[config.mk]
export PLATFORM = asap7
export DESIGN_NAME = memaddr_seq_flat
export DESIGN_NICKNAME = d
export VERILOG_FILES = /design/src/rtl/memaddr_seq_if.sv /design/src/rtl/memaddr_seq.sv /design/src/flat_wrapper.sv
export SDC_FILE = /design/constraint.sdc
export NUM_CORES = 1
export LEC_CHECK = 0
export BUFFER_PORTS_ARGS = -buffer_cell BUFx2_ASAP7_75t_R
export CAP_MARGIN = 30
export CELL_PAD_IN_SITES_DETAIL_PLACEMENT = 1
export CELL_PAD_IN_SITES_GLOBAL_PLACEMENT = 2
export CORE_AREA = 1.5 1.5 17 24.8
export CORNER = BC
export CTS_BUF_LIST = BUFx8_ASAP7_75t_R BUFx16f_ASAP7_75t_R
export DETAILED_ROUTE_END_ITERATION = 8
export DIE_AREA = 0 0 18.5 26.3
export PLACE_DENSITY = 0.84
export SLEW_MARGIN = 20
export SYNTH_ARGS = -nofsm -noshare
export SYNTH_HDL_FRONTEND = slang
export SYNTH_SLANG_ARGS = --single-unit
[constraint.sdc]
# times in ps, capacitances in fF
create_clock -name b_clk_l -period 350 [get_ports b_clk_l]
set_clock_uncertainty 20 [all_clocks]
set_input_delay 70 -clock b_clk_l [delete_from_list [all_inputs] [get_ports b_clk_l]]
set_output_delay 70 -clock b_clk_l [all_outputs]
set_load 2 [all_outputs]
[src/rtl/memaddr_seq_if.sv]
// rtl/memaddr_seq_if.sv - memory address unit signal bundle; COMP_MODE_EN adds comp_mode_h
interface memaddr_seq_if #(
    parameter int AW = 32
);
    logic [AW-1:0] wbus_h;
    logic          ld_pc_h;
    logic          pc_inc_h;
    logic [1:0]    pc_step_h;
    logic          backup_pc_h;
    logic          ld_va_h;
    logic          save_va_h;
    logic [1:0]    ma_sel_h;
    logic          acc_req_h;
    logic [1:0]    acc_size_h;
    logic          acc_ack_h;
    logic [AW-1:0] ma_h;
    logic          acc_busy_h;
    logic          acc_second_h;
    logic          page_boundary_h;
    logic [1:0]    xb_pc_h;
    logic          va_0_h;
`ifdef COMP_MODE_EN
    logic          comp_mode_h;
`endif

    modport slave (
`ifdef COMP_MODE_EN
        input  comp_mode_h,
`endif
        input  wbus_h, ld_pc_h, pc_inc_h, pc_step_h, backup_pc_h, ld_va_h, save_va_h,
        input  ma_sel_h, acc_req_h, acc_size_h, acc_ack_h,
        output ma_h, acc_busy_h, acc_second_h, page_boundary_h, xb_pc_h, va_0_h
    );

    modport master (
`ifdef COMP_MODE_EN
        output comp_mode_h,
`endif
        output wbus_h, ld_pc_h, pc_inc_h, pc_step_h, backup_pc_h, ld_va_h, save_va_h,
        output ma_sel_h, acc_req_h, acc_size_h, acc_ack_h,
        input  ma_h, acc_busy_h, acc_second_h, page_boundary_h, xb_pc_h, va_0_h
    );
endinterface

[src/rtl/memaddr_seq.sv]
// rtl/memaddr_seq.sv - PC/VA address unit with unaligned-access split sequencer; COMP_MODE_EN enables 16-bit mode
module memaddr_seq #(
    parameter int AW        = 32,
    parameter int PAGE_BITS = 9,
    parameter int LW_BITS   = 2
) (
    input  logic          b_clk_l,
    input  logic          reset_h,
    memaddr_seq_if.slave  bus
);
    typedef enum logic [1:0] {S_IDLE, S_CYC1, S_CYC2} state_t;

    localparam int                  SW         = LW_BITS + 4;
    localparam logic [AW-1:0]       LOW16_MASK = AW'(32'h0000_FFFF);
    localparam logic [AW-LW_BITS-1:0] WORD_ONE = 1;

    state_t        r_state, w_state_nxt;
    logic [AW-1:0] r_pc, r_va, r_va_save, r_pc_backup, r_ma;
    logic          r_split, r_second, r_pb, r_busy;

    logic [AW-1:0] w_ma_nxt;
    logic          w_split_nxt, w_second_nxt, w_pb_nxt;
    logic          w_comp;
    logic [AW-1:0] w_src, w_ma_word, w_pc_inc, w_pc_nxt;
    logic [3:0]    w_step_b;
    logic [SW-1:0] w_end;
    logic          w_split_new, w_page_top;

`ifdef COMP_MODE_EN
    assign w_comp = bus.comp_mode_h;
`else
    assign w_comp = 1'b0;
`endif

    function automatic logic [AW-1:0] f_limit(input logic [AW-1:0] a, input logic comp);
        return comp ? (a & LOW16_MASK) : a;
    endfunction

    always_comb begin
        w_src = r_pc;
        case (bus.ma_sel_h)
            2'd0: w_src = r_pc;
            2'd1: w_src = r_va;
            2'd2: w_src = r_va_save;
            2'd3: w_src = r_pc_backup;
            default: w_src = r_pc;
        endcase
    end

    // A split is needed when the access runs past the end of the bus word
    assign w_end       = SW'(w_src[LW_BITS-1:0]) + (SW'(1) << bus.acc_size_h);
    assign w_split_new = w_end > (SW'(1) << LW_BITS);
    assign w_page_top  = &w_src[PAGE_BITS-1:LW_BITS];
    assign w_ma_word   = {r_ma[AW-1:LW_BITS] + WORD_ONE, {LW_BITS{1'b0}}};

    assign w_step_b = 4'd1 << bus.pc_step_h;
    assign w_pc_inc = w_comp ? ((r_pc & ~LOW16_MASK) | ((r_pc + {{(AW-4){1'b0}}, w_step_b}) & LOW16_MASK))
                             : r_pc + {{(AW-4){1'b0}}, w_step_b};
    assign w_pc_nxt = bus.ld_pc_h ? bus.wbus_h : (bus.pc_inc_h ? w_pc_inc : r_pc);

    always_ff @(posedge b_clk_l) begin
        if (reset_h) begin
            r_state <= S_IDLE;
        end else begin
            r_state <= w_state_nxt;
        end
    end

    always_comb begin
        w_state_nxt = r_state;
        case (r_state)
            S_IDLE:  if (bus.acc_req_h) w_state_nxt = S_CYC1;
            S_CYC1:  if (bus.acc_ack_h) w_state_nxt = r_split ? S_CYC2 : S_IDLE;
            S_CYC2:  if (bus.acc_ack_h) w_state_nxt = S_IDLE;
            default: w_state_nxt = S_IDLE;
        endcase
    end

    always_comb begin
        w_ma_nxt     = r_ma;
        w_split_nxt  = r_split;
        w_second_nxt = r_second;
        w_pb_nxt     = r_pb;
        case (r_state)
            S_IDLE: begin
                if (bus.acc_req_h) begin
                    w_ma_nxt     = f_limit(w_src, w_comp);
                    w_split_nxt  = w_split_new;
                    w_second_nxt = 1'b0;
                    w_pb_nxt     = w_split_new & w_page_top;
                end
            end
            S_CYC1: begin
                if (bus.acc_ack_h) begin
                    if (r_split) begin
                        w_ma_nxt     = f_limit(w_ma_word, w_comp);
                        w_second_nxt = 1'b1;
                    end else begin
                        w_second_nxt = 1'b0;
                        w_pb_nxt     = 1'b0;
                    end
                end
            end
            S_CYC2: begin
                if (bus.acc_ack_h) begin
                    w_split_nxt  = 1'b0;
                    w_second_nxt = 1'b0;
                    w_pb_nxt     = 1'b0;
                end
            end
            default: begin
                w_second_nxt = 1'b0;
                w_pb_nxt     = 1'b0;
            end
        endcase
    end

    // Save/backup take the pre-edge register values, so same-cycle loads never leak in
    always_ff @(posedge b_clk_l) begin
        if (reset_h) begin
            r_pc        <= '0;
            r_va        <= '0;
            r_va_save   <= '0;
            r_pc_backup <= '0;
            r_ma        <= '0;
            r_split     <= 1'b0;
            r_second    <= 1'b0;
            r_pb        <= 1'b0;
            r_busy      <= 1'b0;
        end else begin
            r_pc     <= w_pc_nxt;
            r_ma     <= w_ma_nxt;
            r_split  <= w_split_nxt;
            r_second <= w_second_nxt;
            r_pb     <= w_pb_nxt;
            r_busy   <= (w_state_nxt != S_IDLE);
            if (bus.ld_va_h)     r_va        <= bus.wbus_h;
            if (bus.save_va_h)   r_va_save   <= r_va;
            if (bus.backup_pc_h) r_pc_backup <= r_pc;
        end
    end

    assign bus.ma_h            = r_ma;
    assign bus.acc_busy_h      = r_busy;
    assign bus.acc_second_h    = r_second;
    assign bus.page_boundary_h = r_pb;
    assign bus.xb_pc_h         = r_pc[1:0];
    assign bus.va_0_h          = r_va[0];
endmodule
[src/flat_wrapper.sv]
// flat-port wrapper written by rule: the top's interface ports become plain ports
module memaddr_seq_flat 
#(
    parameter int AW        = 32,
    parameter int PAGE_BITS = 9,
    parameter int LW_BITS   = 2
)
  (b_clk_l, reset_h, bus_wbus_h, bus_ld_pc_h, bus_pc_inc_h, bus_pc_step_h, bus_backup_pc_h, bus_ld_va_h, bus_save_va_h, bus_ma_sel_h, bus_acc_req_h, bus_acc_size_h, bus_acc_ack_h, bus_ma_h, bus_acc_busy_h, bus_acc_second_h, bus_page_boundary_h, bus_xb_pc_h, bus_va_0_h);
  memaddr_seq_if #(.AW(AW)) bus_i ();
  input  logic b_clk_l;
  input  logic reset_h;
  input wire logic [$bits(bus_i.wbus_h)-1:0] bus_wbus_h;
  input wire logic [$bits(bus_i.ld_pc_h)-1:0] bus_ld_pc_h;
  input wire logic [$bits(bus_i.pc_inc_h)-1:0] bus_pc_inc_h;
  input wire logic [$bits(bus_i.pc_step_h)-1:0] bus_pc_step_h;
  input wire logic [$bits(bus_i.backup_pc_h)-1:0] bus_backup_pc_h;
  input wire logic [$bits(bus_i.ld_va_h)-1:0] bus_ld_va_h;
  input wire logic [$bits(bus_i.save_va_h)-1:0] bus_save_va_h;
  input wire logic [$bits(bus_i.ma_sel_h)-1:0] bus_ma_sel_h;
  input wire logic [$bits(bus_i.acc_req_h)-1:0] bus_acc_req_h;
  input wire logic [$bits(bus_i.acc_size_h)-1:0] bus_acc_size_h;
  input wire logic [$bits(bus_i.acc_ack_h)-1:0] bus_acc_ack_h;
  output wire logic [$bits(bus_i.ma_h)-1:0] bus_ma_h;
  output wire logic [$bits(bus_i.acc_busy_h)-1:0] bus_acc_busy_h;
  output wire logic [$bits(bus_i.acc_second_h)-1:0] bus_acc_second_h;
  output wire logic [$bits(bus_i.page_boundary_h)-1:0] bus_page_boundary_h;
  output wire logic [$bits(bus_i.xb_pc_h)-1:0] bus_xb_pc_h;
  output wire logic [$bits(bus_i.va_0_h)-1:0] bus_va_0_h;
  assign bus_i.wbus_h = bus_wbus_h;
  assign bus_i.ld_pc_h = bus_ld_pc_h;
  assign bus_i.pc_inc_h = bus_pc_inc_h;
  assign bus_i.pc_step_h = bus_pc_step_h;
  assign bus_i.backup_pc_h = bus_backup_pc_h;
  assign bus_i.ld_va_h = bus_ld_va_h;
  assign bus_i.save_va_h = bus_save_va_h;
  assign bus_i.ma_sel_h = bus_ma_sel_h;
  assign bus_i.acc_req_h = bus_acc_req_h;
  assign bus_i.acc_size_h = bus_acc_size_h;
  assign bus_i.acc_ack_h = bus_acc_ack_h;
  assign bus_ma_h = bus_i.ma_h;
  assign bus_acc_busy_h = bus_i.acc_busy_h;
  assign bus_acc_second_h = bus_i.acc_second_h;
  assign bus_page_boundary_h = bus_i.page_boundary_h;
  assign bus_xb_pc_h = bus_i.xb_pc_h;
  assign bus_va_0_h = bus_i.va_0_h;
  memaddr_seq #(.AW(AW), .PAGE_BITS(PAGE_BITS), .LW_BITS(LW_BITS)) u_core (.b_clk_l(b_clk_l), .reset_h(reset_h), .bus(bus_i));
endmodule
==> flow_summary.toml, run 1 <==
[floorplan]
core-area_um2 = 354.4
initial_utilization_pct = 38.64
row_count = 85
io_pins = 85
dieArea_um2 = 486.6
fp.dieH_um = 26.30
fp.dieW_um = 18.50

[pwr]
leakage_nw = 93.63
p_per_area_nw_per_um2 = 13990
peakVddDrop_mv = 4.799

[clock_tree]
clockBufferDepth = 2
clk_root_buffer_cell = "BUFx8"
numCtsBuffers = 17
cts_tree = "built"
cts_resized = 0
post-cts-setup-buffers = 0
cts_hold_buf = 0
cts_sinks = 166
clk_latency_ps = 62
htreeDepth = 4
clk_pin_slew_ps = 10

[detailed_routing]
drt-total-wl_um = 3234
ant_nets = 0
viasPerCell = 7.523
wl_per_cell_um = 2.403
dr.pass1.iters = 4
dr_wl_m3_um = 1536
wl_m4_um = 210
m2_length_um = 1424
num_vias = 10126
initialDrtViolationCount = 260
route.detailed.drc = 0

[logic_synthesis]
syn_area_um2 = 137.0
async_reset_ff_share_pct = 0
ys_seq_area_share_pct = 35.35
synthCells = 1138
yosys.area.top_type_share_pct = 35.35
yosys.cell_types.count = 33
ys_seq_elements = 166
synth_flop_cell = "DFFHQNx1"
synthTopCellsByArea = "DFFHQNx1 (35%), OA211x2 (14%), NAND2x1 (11%)"
yosys-top-cells-count = "NAND2x1 (170), DFFHQNx1 (166), OA211x2 (165)"
synth_area_per_cell_um2 = 0.1203
ys_warn_count = 1
synth.net_count = 1185
synthMostInstantiatedCell = "NAND2x1"
yosysTopAreaCell = "DFFHQNx1"

[worst_setup_path]
cp_data_arrival_time_ps = 315
criticalPathCategory = "reg -> reg"
worstPathCellList = "OR5x1 -> OR3x1 -> OR2x2 -> OR3x1 -> OR2x2 -> AO221x1"
slowest_delay_ps = 55
required_ps = 385
crit_fanout = 12
critical_path.top_delay_family = "simple AND/OR/NAND/NOR gates"
end_kind = "flop"
cpMaxStageDelayCell = "DFFHQNx1"
critPathBufInv = 0
cp-start-kind = "flop"

[cells_and_area]
fillCellCount = 2286
drive_gt1_share_pct = 34.01
nets = 1210
final_area_um2 = 150.6
syn2layout_area_growth_pct = 9.997
diodes = 0

[sta]
drv_slew = 0
period_share_pct = 79.86
max_slew_margin_pct = 58.46
setup_tns_ps = 0
rsz0062_at_grt = "no"
tightest_slew_ps = 132.9
timing.fmax_mhz = 3578
setup_viol = 0
min_period_ps = 279.5
final-hold-violation-count = 0

[status]
status = "complete, no violations"

[global_route]
grt_max_degree = 67
track_usage_pct = 7.884
grt_overflow = 0
grt_pass1_wl_um = 4975
grt_pass1_vias = 9345

[worst_hold_path]
hp-class = "in -> reg"

[placed_design]
portBuffers = 84
hpwl_um = 2372
finalWeightedCongestion = 0.5698
placed_cell_area_um2 = 142.8

[job]
cap_violations = 0
[power breakdown]
part	switching [W]	internal, W	total (W)
Sequential	0.0000625	0.000778	0.000841
Combinational	0.000166	0.000172	0.000338
Clock	0.000329	0.000600	0.000929
[placed cells by master, fill, tap and decap left out, types with 2 or more instances in the layout]
cell type / Yosys / final
AO32x1: 19 / 19
NAND2x1: 170 / 170
BUFx8: 0 / 3
OR2x2: 22 / 22
XNOR2x2: 15 / 15
AO21x1: 53 / 53
AND2x2: 27 / 27
AOI211x1: 3 / 3
AO221x1: 7 / 7
AND5x1: 5 / 5
NOR3x1: 2 / 2
INVx1: 149 / 149
AOI21x1: 7 / 7
AND3x1: 17 / 17
INVx3: 0 / 2
OAI21x1: 22 / 22
AND4x1: 8 / 8
OR5x1: 13 / 13
OA211x2: 165 / 165
OA21x2: 31 / 31
BUFx6f: 2 / 5
BUFx16f: 0 / 21
OAI22x1: 4 / 4
OR4x1: 25 / 25
BUFx2: 95 / 83
AO22x1: 19 / 19
INVx2: 0 / 4
NOR2x1: 35 / 35
DFFHQNx1: 166 / 166
XOR2x2: 2 / 2
OR3x1: 49 / 49
BUFx3: 1 / 16
[path summary, 6_finish.rpt]
check	start	end	slack [ps]	cells after the start
worst max register to register	u_core.r_pc[10]	u_core.r_pc[30]	70	6
worst min register to register	u_core.bus.ma_h[21]	u_core.bus.ma_h[21]	23	1
worst min-delay path	bus_wbus_h[7]	u_core.r_pc[7]	7	3
worst max-delay path	u_core.r_pc[10]	u_core.r_pc[30]	70	6
[logic make-up (layout without fill, tap and decap cells)]
logic type             Yosys count  after routing  synth area share, %
AND/OR/NAND/NOR                374            374                24.78
buffers and inverters          247            285                10.09
AO/OA/AOI/OAI                  333            333                27.66
flip-flops                     166            166                35.35
XOR/XNOR                        18             18                2.119
[cell type report]
type | count | area (µm²) | area share, %
flip-flops and latches | 166 | 48.41 | 32.13
repair buffers | 104 | 8.179 | 5.430
well taps | 170 | 4.957 | 3.291
multi-input cells | 725 | 74.72 | 49.60
clock buffers | 24 | 7.261 | 4.820
clock inverters | 8 | 0.5686 | 0.3775
inverters | 149 | 6.546 | 4.346
[flip-flops by register name (all words and copies together) (netlist names)]
name / count
u_core.bus.acc_busy_h: 1
u_core.r_split: 1
u_core.r_pc: 32
u_core.bus.ma_h: 32
u_core.r_va_save: 32
u_core.r_state: 2
u_core.bus.acc_second_h: 1
u_core.r_pc_backup: 32
u_core.r_va: 32
u_core.bus.page_boundary_h: 1
[worst reg2reg max path: stages (launching register included)]
cell	delay, ps
DFFHQNx1	55
OR5x1	48
OR3x1	32
OR2x2	20
OR3x1	47
OR2x2	30
AO221x1	23
[metrics by stage]
step           instances  setup slack (ps)  utilization, %  hold slack (ps)  power [W]
2_1_floorplan       1138             89.49               -            20.15   0.001137
3_3_place_gp        1314             63.55           40.29            22.36   0.001194
3_5_place_dp        1314             62.12           40.29            22.95   0.001199
4_1_cts             1346             70.22           42.50            2.869   0.002119
5_1_grt             1346             60.60           42.50            4.188   0.002157
6_report            1346             70.49           42.50            6.953   0.002107
[routing by layer]
layer / share of wire (%) / GRT usage (%) / up-vias
M1: - / - / 3997
M3: 47 / 15.27 / 407
M4: 6.5 / 2.171 / 50
M6: 0 / 0 / 0
M5: 1.9 / 1.842 / 0
M7: 0 / 0 / -
M2: 44 / 19.09 / 5672
Note: power is estimated with default switching activity, not from simulation.
==> inputs of run 2 (changes only) <==
Clock period 350 ps to 265 ps, I/O delays scaled along.
==> flow_summary.toml, run 2 (synthesis gave the netlist of run 1 again) <==
[status]
status = "complete, no violations"

[cells_and_area]
syn2layout_area_growth_pct = 15.72
final_cell_mix = "NAND2x1 (170), DFFHQNx1 (166), OA211x2 (165), INVx1 (147), BUFx2 (117)"
fin_cells = 1436
fillCellCount = 2297
drive_gt1_share_pct = 38.86
final_area_um2 = 158.5
register_area_um2 = 48.41
nets = 1300
layout_commonest_cell = "NAND2x1"
multi_input_area_um2 = 74.72
diodes = 0

[worst_setup_path]
slowest_delay_ps = 40
critical_path.top_delay_family = "simple AND/OR/NAND/NOR gates"
worstPathCellList = "OR5x1 -> OR4x1 -> BUFx3 -> OR4x1 -> AO221x1 -> OA211x2 -> AOI211x1"
reg2reg_slack_ps = 10
crit_fanout = 11
cp_data_arrival_time_ps = 280
criticalPathCategory = "reg -> reg"
end_kind = "flop"
critPathBufInv = 1
required_ps = 291
cp-start-kind = "flop"
cpMaxStageDelayCell = "OR5x1"
crit_path_frequent_cell = "OR4x1"

[floorplan]
row_count = 85
fp.dieW_um = 18.50
dieArea_um2 = 486.6
io_pins = 85
core-area_um2 = 354.4
fp.dieH_um = 26.30
initial_utilization_pct = 38.64

[placed_design]
placed_cell_area_um2 = 148.5
dpl.cell_count = 1370
portBuffers = 84
hpwl_um = 2482
finalWeightedCongestion = 0.5602

[detailed_routing]
num_vias = 10669
initialDrtViolationCount = 288
viasPerCell = 7.430
ant_nets = 0
wl_per_cell_um = 2.348
drt-total-wl_um = 3372
route.detailed.drc = 0
dr.pass1.iters = 6

[global_route]
track_usage_pct = 8.240
grt_pass1_vias = 9937
grt_max_degree = 71
grt_pass1_wl_um = 5204
grt_overflow = 0

[clock_tree]
clk_pin_slew_ps = 12
numCtsBuffers = 17
clk_latency_ps = 61
htreeDepth = 4
post-cts-setup-buffers = 0
cts_resized = 0
cts_tree = "built"
clk_root_buffer_cell = "BUFx8"
cts_sinks = 166
cts_hold_buf = 34
clockBufferDepth = 2

[sta]
min_period_ps = 254.9
drv_slew = 0
final-hold-violation-count = 0
setup_tns_ps = 0
tightest_slew_ps = 108.4
timing.fmax_mhz = 3924
period_share_pct = 96.17
rsz0062_at_grt = "no"
max_slew_margin_pct = 66.14
setup_viol = 0

[worst_hold_path]
hp-class = "in -> reg"

[pwr]
p_per_area_nw_per_um2 = 17620
peakVddDrop_mv = 6.859
leakage_nw = 101.9

[job]
cap_violations = 0
-- run 2: worst paths after layout --
| path | cells past startpoint | from | end |
|---|---|---|---|
| max | 7 | u_core.bus.ma_h[6] | u_core.bus.ma_h[23] |
| min | 3 | bus_wbus_h[1] | u_core.r_va[1] |
| max reg2reg | 7 | u_core.bus.ma_h[6] | u_core.bus.ma_h[23] |
| min reg2reg | 1 | u_core.bus.ma_h[21] | u_core.bus.ma_h[21] |
-- run 2: area by class of cell --
| cell class | instances | area share, % |
|---|---|---|
| multi-input cells | 725 | 47.15 |
| flip-flops and latches | 166 | 30.54 |
| repair buffers | 194 | 10.29 |
| clock buffers | 21 | 4.158 |
| inverters | 149 | 4.131 |
| well taps | 170 | 3.128 |
| clock inverters | 11 | 0.5980 |
-- run 2: per-stage QoR --
stage               power (W)  utilization [%]  hold slack, ps  worst slack (ps)
global route         0.002861            44.71          0.7488             2.837
floorplan            0.001502                -           20.15             6.709
finish               0.002792            44.71           4.329             10.15
detailed placement   0.001618            41.89           23.09             12.89
global placement     0.001613            41.89           21.36             13.91
CTS                  0.002806            44.71          0.6103             9.284
-- run 2: metal layers --
layer / GRT usage (%) / wire length [µm]
M2: 19.79 / 1451
M3: 16.45 / 1641
M4: 2.035 / 225
M5: 1.697 / 54
M6: 0 / 0
M7: 0 / 0
-- run 2: where the power goes --
group          switching, W  total (W)  internal [W]
Sequential        0.0000581    0.00109       0.00103
Clock              0.000455    0.00119      0.000735
Combinational      0.000255   0.000517      0.000262
Total              0.000768    0.00279       0.00202
-- run 2: worst register-to-register path, stage delays in order, from the launching register on --
cell and delay (ps):
DFFHQNx1 37, OR5x1 40, OR4x1 34, BUFx3 25
OR4x1 30, AO221x1 19, OA211x2 26, AOI211x1 11
==> inputs of run 3 (changes only) <==
==> constraint.sdc (replaced) <==
# times in ps, capacitances in fF
create_clock -name b_clk_l -period 265 [get_ports b_clk_l]
set_clock_uncertainty 20 [all_clocks]
set_input_delay 26.5 -clock b_clk_l [delete_from_list [all_inputs] [get_ports b_clk_l]]
set_output_delay 26.5 -clock b_clk_l [all_outputs]
set_load 2 [all_outputs]
==> flow_summary.toml, run 3 (synthesis gave the netlist of run 1 again) <==
[worst_setup_path]
reg2reg_slack_ps = 6
r2r-start = "u_core.bus.ma_h[2]"
critPathCapture = "u_core.bus.ma_h[23]"
cp-startpoint = "u_core.bus.ma_h[2]"
rr_worst_depth = 7
crit_fanout = 5
required_ps = 290
end_kind = "flop"
cp-start-kind = "flop"
r2r-end = "u_core.bus.ma_h[23]"
cp_data_arrival_time_ps = 284
criticalPathCategory = "reg -> reg"

[floorplan]
initial_utilization_pct = 38.64
core-area_um2 = 354.4
row_count = 85
fp.dieH_um = 26.30
dieArea_um2 = 486.6
fp.dieW_um = 18.50
io_pins = 85

[clock_tree]
cts_tree = "built"
cts_sinks = 166
clk_root_buffer_cell = "BUFx8"
clockBufferDepth = 2
clk_pin_slew_ps = 11
htreeDepth = 4
numCtsBuffers = 17
clk_latency_ps = 63

[placed_design]
place_ws_ps = 3.841
finalWeightedCongestion = 0.5548
portBuffers = 84
hpwl_um = 2433

[cells_and_area]
register_area_um2 = 48.41
drive_gt1_share_pct = 43.86
layout_commonest_cell = "BUFx2"
diodes = 0
post-route-util_pct = 47.07
multi_input_area_um2 = 74.74
syn2layout_area_growth_pct = 21.81
fillCellCount = 2404
nets = 1411
final_cell_mix = "BUFx2 (234), NAND2x1 (170), DFFHQNx1 (166), OA211x2 (165), INVx1 (147)"

[detailed_routing]
drt-total-wl_um = 3453
ant_nets = 0
dr.pass1.iters = 4
wl_per_cell_um = 2.232
num_vias = 10924
initialDrtViolationCount = 219
viasPerCell = 7.061
route.detailed.drc = 0

[global_route]
grt_max_degree = 69
grt_pass1_vias = 10414
grt_pass1_wl_um = 5471
grt_overflow = 0
track_usage_pct = 8.606

[sta]
drv_slew = 0
final-hold-violation-count = 0
holdWs_ps = 1.323
period_share_pct = 97.82
setup_tns_ps = 0
timing.fmax_mhz = 3858
setup_viol = 0
postLayoutSetupSlackWorst_ps = 5.780
max_slew_margin_pct = 64.91
rsz0062_at_grt = "yes"
min_period_ps = 259.2
tightest_slew_ps = 112.3

[status]
status = "complete, no violations"

[pwr]
p_per_area_nw_per_um2 = 17120
leakage_nw = 106.8
peakVddDrop_mv = 6.508

[worst_hold_path]
hp-class = "in -> reg"

[job]
cap_violations = 0
-- run 3: cell count changes in the layout (fill, tap and decap cells not counted), sizes merged --
| cell | previous run | this run |
|---|---|---|
| INV | 160 | 158 |
| BUF | 215 | 326 |
| CKINVDC | 0 | 2 |
-- run 3: final cells by class --
| cell class | instances | area share, % |
|---|---|---|
| Clock buffer | 21 | 3.950 |
| Clock inverter | 11 | 0.9352 |
| Inverter | 149 | 3.924 |
| Multi-Input combinational cell | 725 | 44.80 |
| Sequential cell | 166 | 29.02 |
| Tap cell | 170 | 2.972 |
| Timing Repair Buffer | 305 | 14.40 |
-- run 3: worst min path at each step --
| stage | from | endpoint | slack, ps | depth (start not counted) |
|---|---|---|---|---|
| floorplan | bus_wbus_h[10] | u_core.r_pc[10] | 10 | 2 |
| global placement | u_core.bus.ma_h[21] | u_core.bus.ma_h[21] | 22 | 1 |
| detailed placement | u_core.bus.ma_h[21] | u_core.bus.ma_h[21] | 23 | 1 |
| CTS | bus_wbus_h[31] | u_core.r_pc[31] | 0.5 | 5 |
| global route | bus_wbus_h[31] | u_core.r_pc[31] | 0.4 | 5 |
| finish | bus_wbus_h[31] | u_core.r_pc[31] | 1 | 5 |
-- run 3: power breakdown --
group,internal (W),total [W],switching [W]
Sequential,0.00103,0.00109,0.0000590
Clock,0.000743,0.00122,0.000474
Combinational,0.000289,0.000553,0.000264
-- run 3: through the flow --
stage / instances / cell area [µm²] / power, W
finish: 1547 / 166.8 / 0.002856
global route: 1547 / 166.8 / 0.002928
CTS: 1543 / 166.4 / 0.002867
detailed placement: 1361 / 147.3 / 0.001611
global placement: 1361 / 147.3 / 0.001606
floorplan: 1138 / 137.0 / 0.001502
-- run 3: metal layers --
layer  global-route usage [%]  wire, µm  vias up
M4                      1.732       195       45
M7                          0         0        -
M5                      1.988        57        0
M3                      17.53      1722      403
M1                          -         -     4399
M2                      20.41      1477     6077
M6                          0         0        0
-- run 3: critical path: stages, from the launching register on --
cell and delay (ps):
DFFHQNx1 37, OR5x1 44, OR4x2 42, BUFx6f 17
OR4x1 25, AO221x1 20, OA211x2 26, AOI211x1 11
-- run 3: repair_timing --
item	4_1_cts	5_1_grt
endpoints found under the setup margin	1	2
setup buffers	0	3
hold buffers	150	1
gates resized for setup	1	1
pin swaps	0	2
hold endpoints to repair	91	1
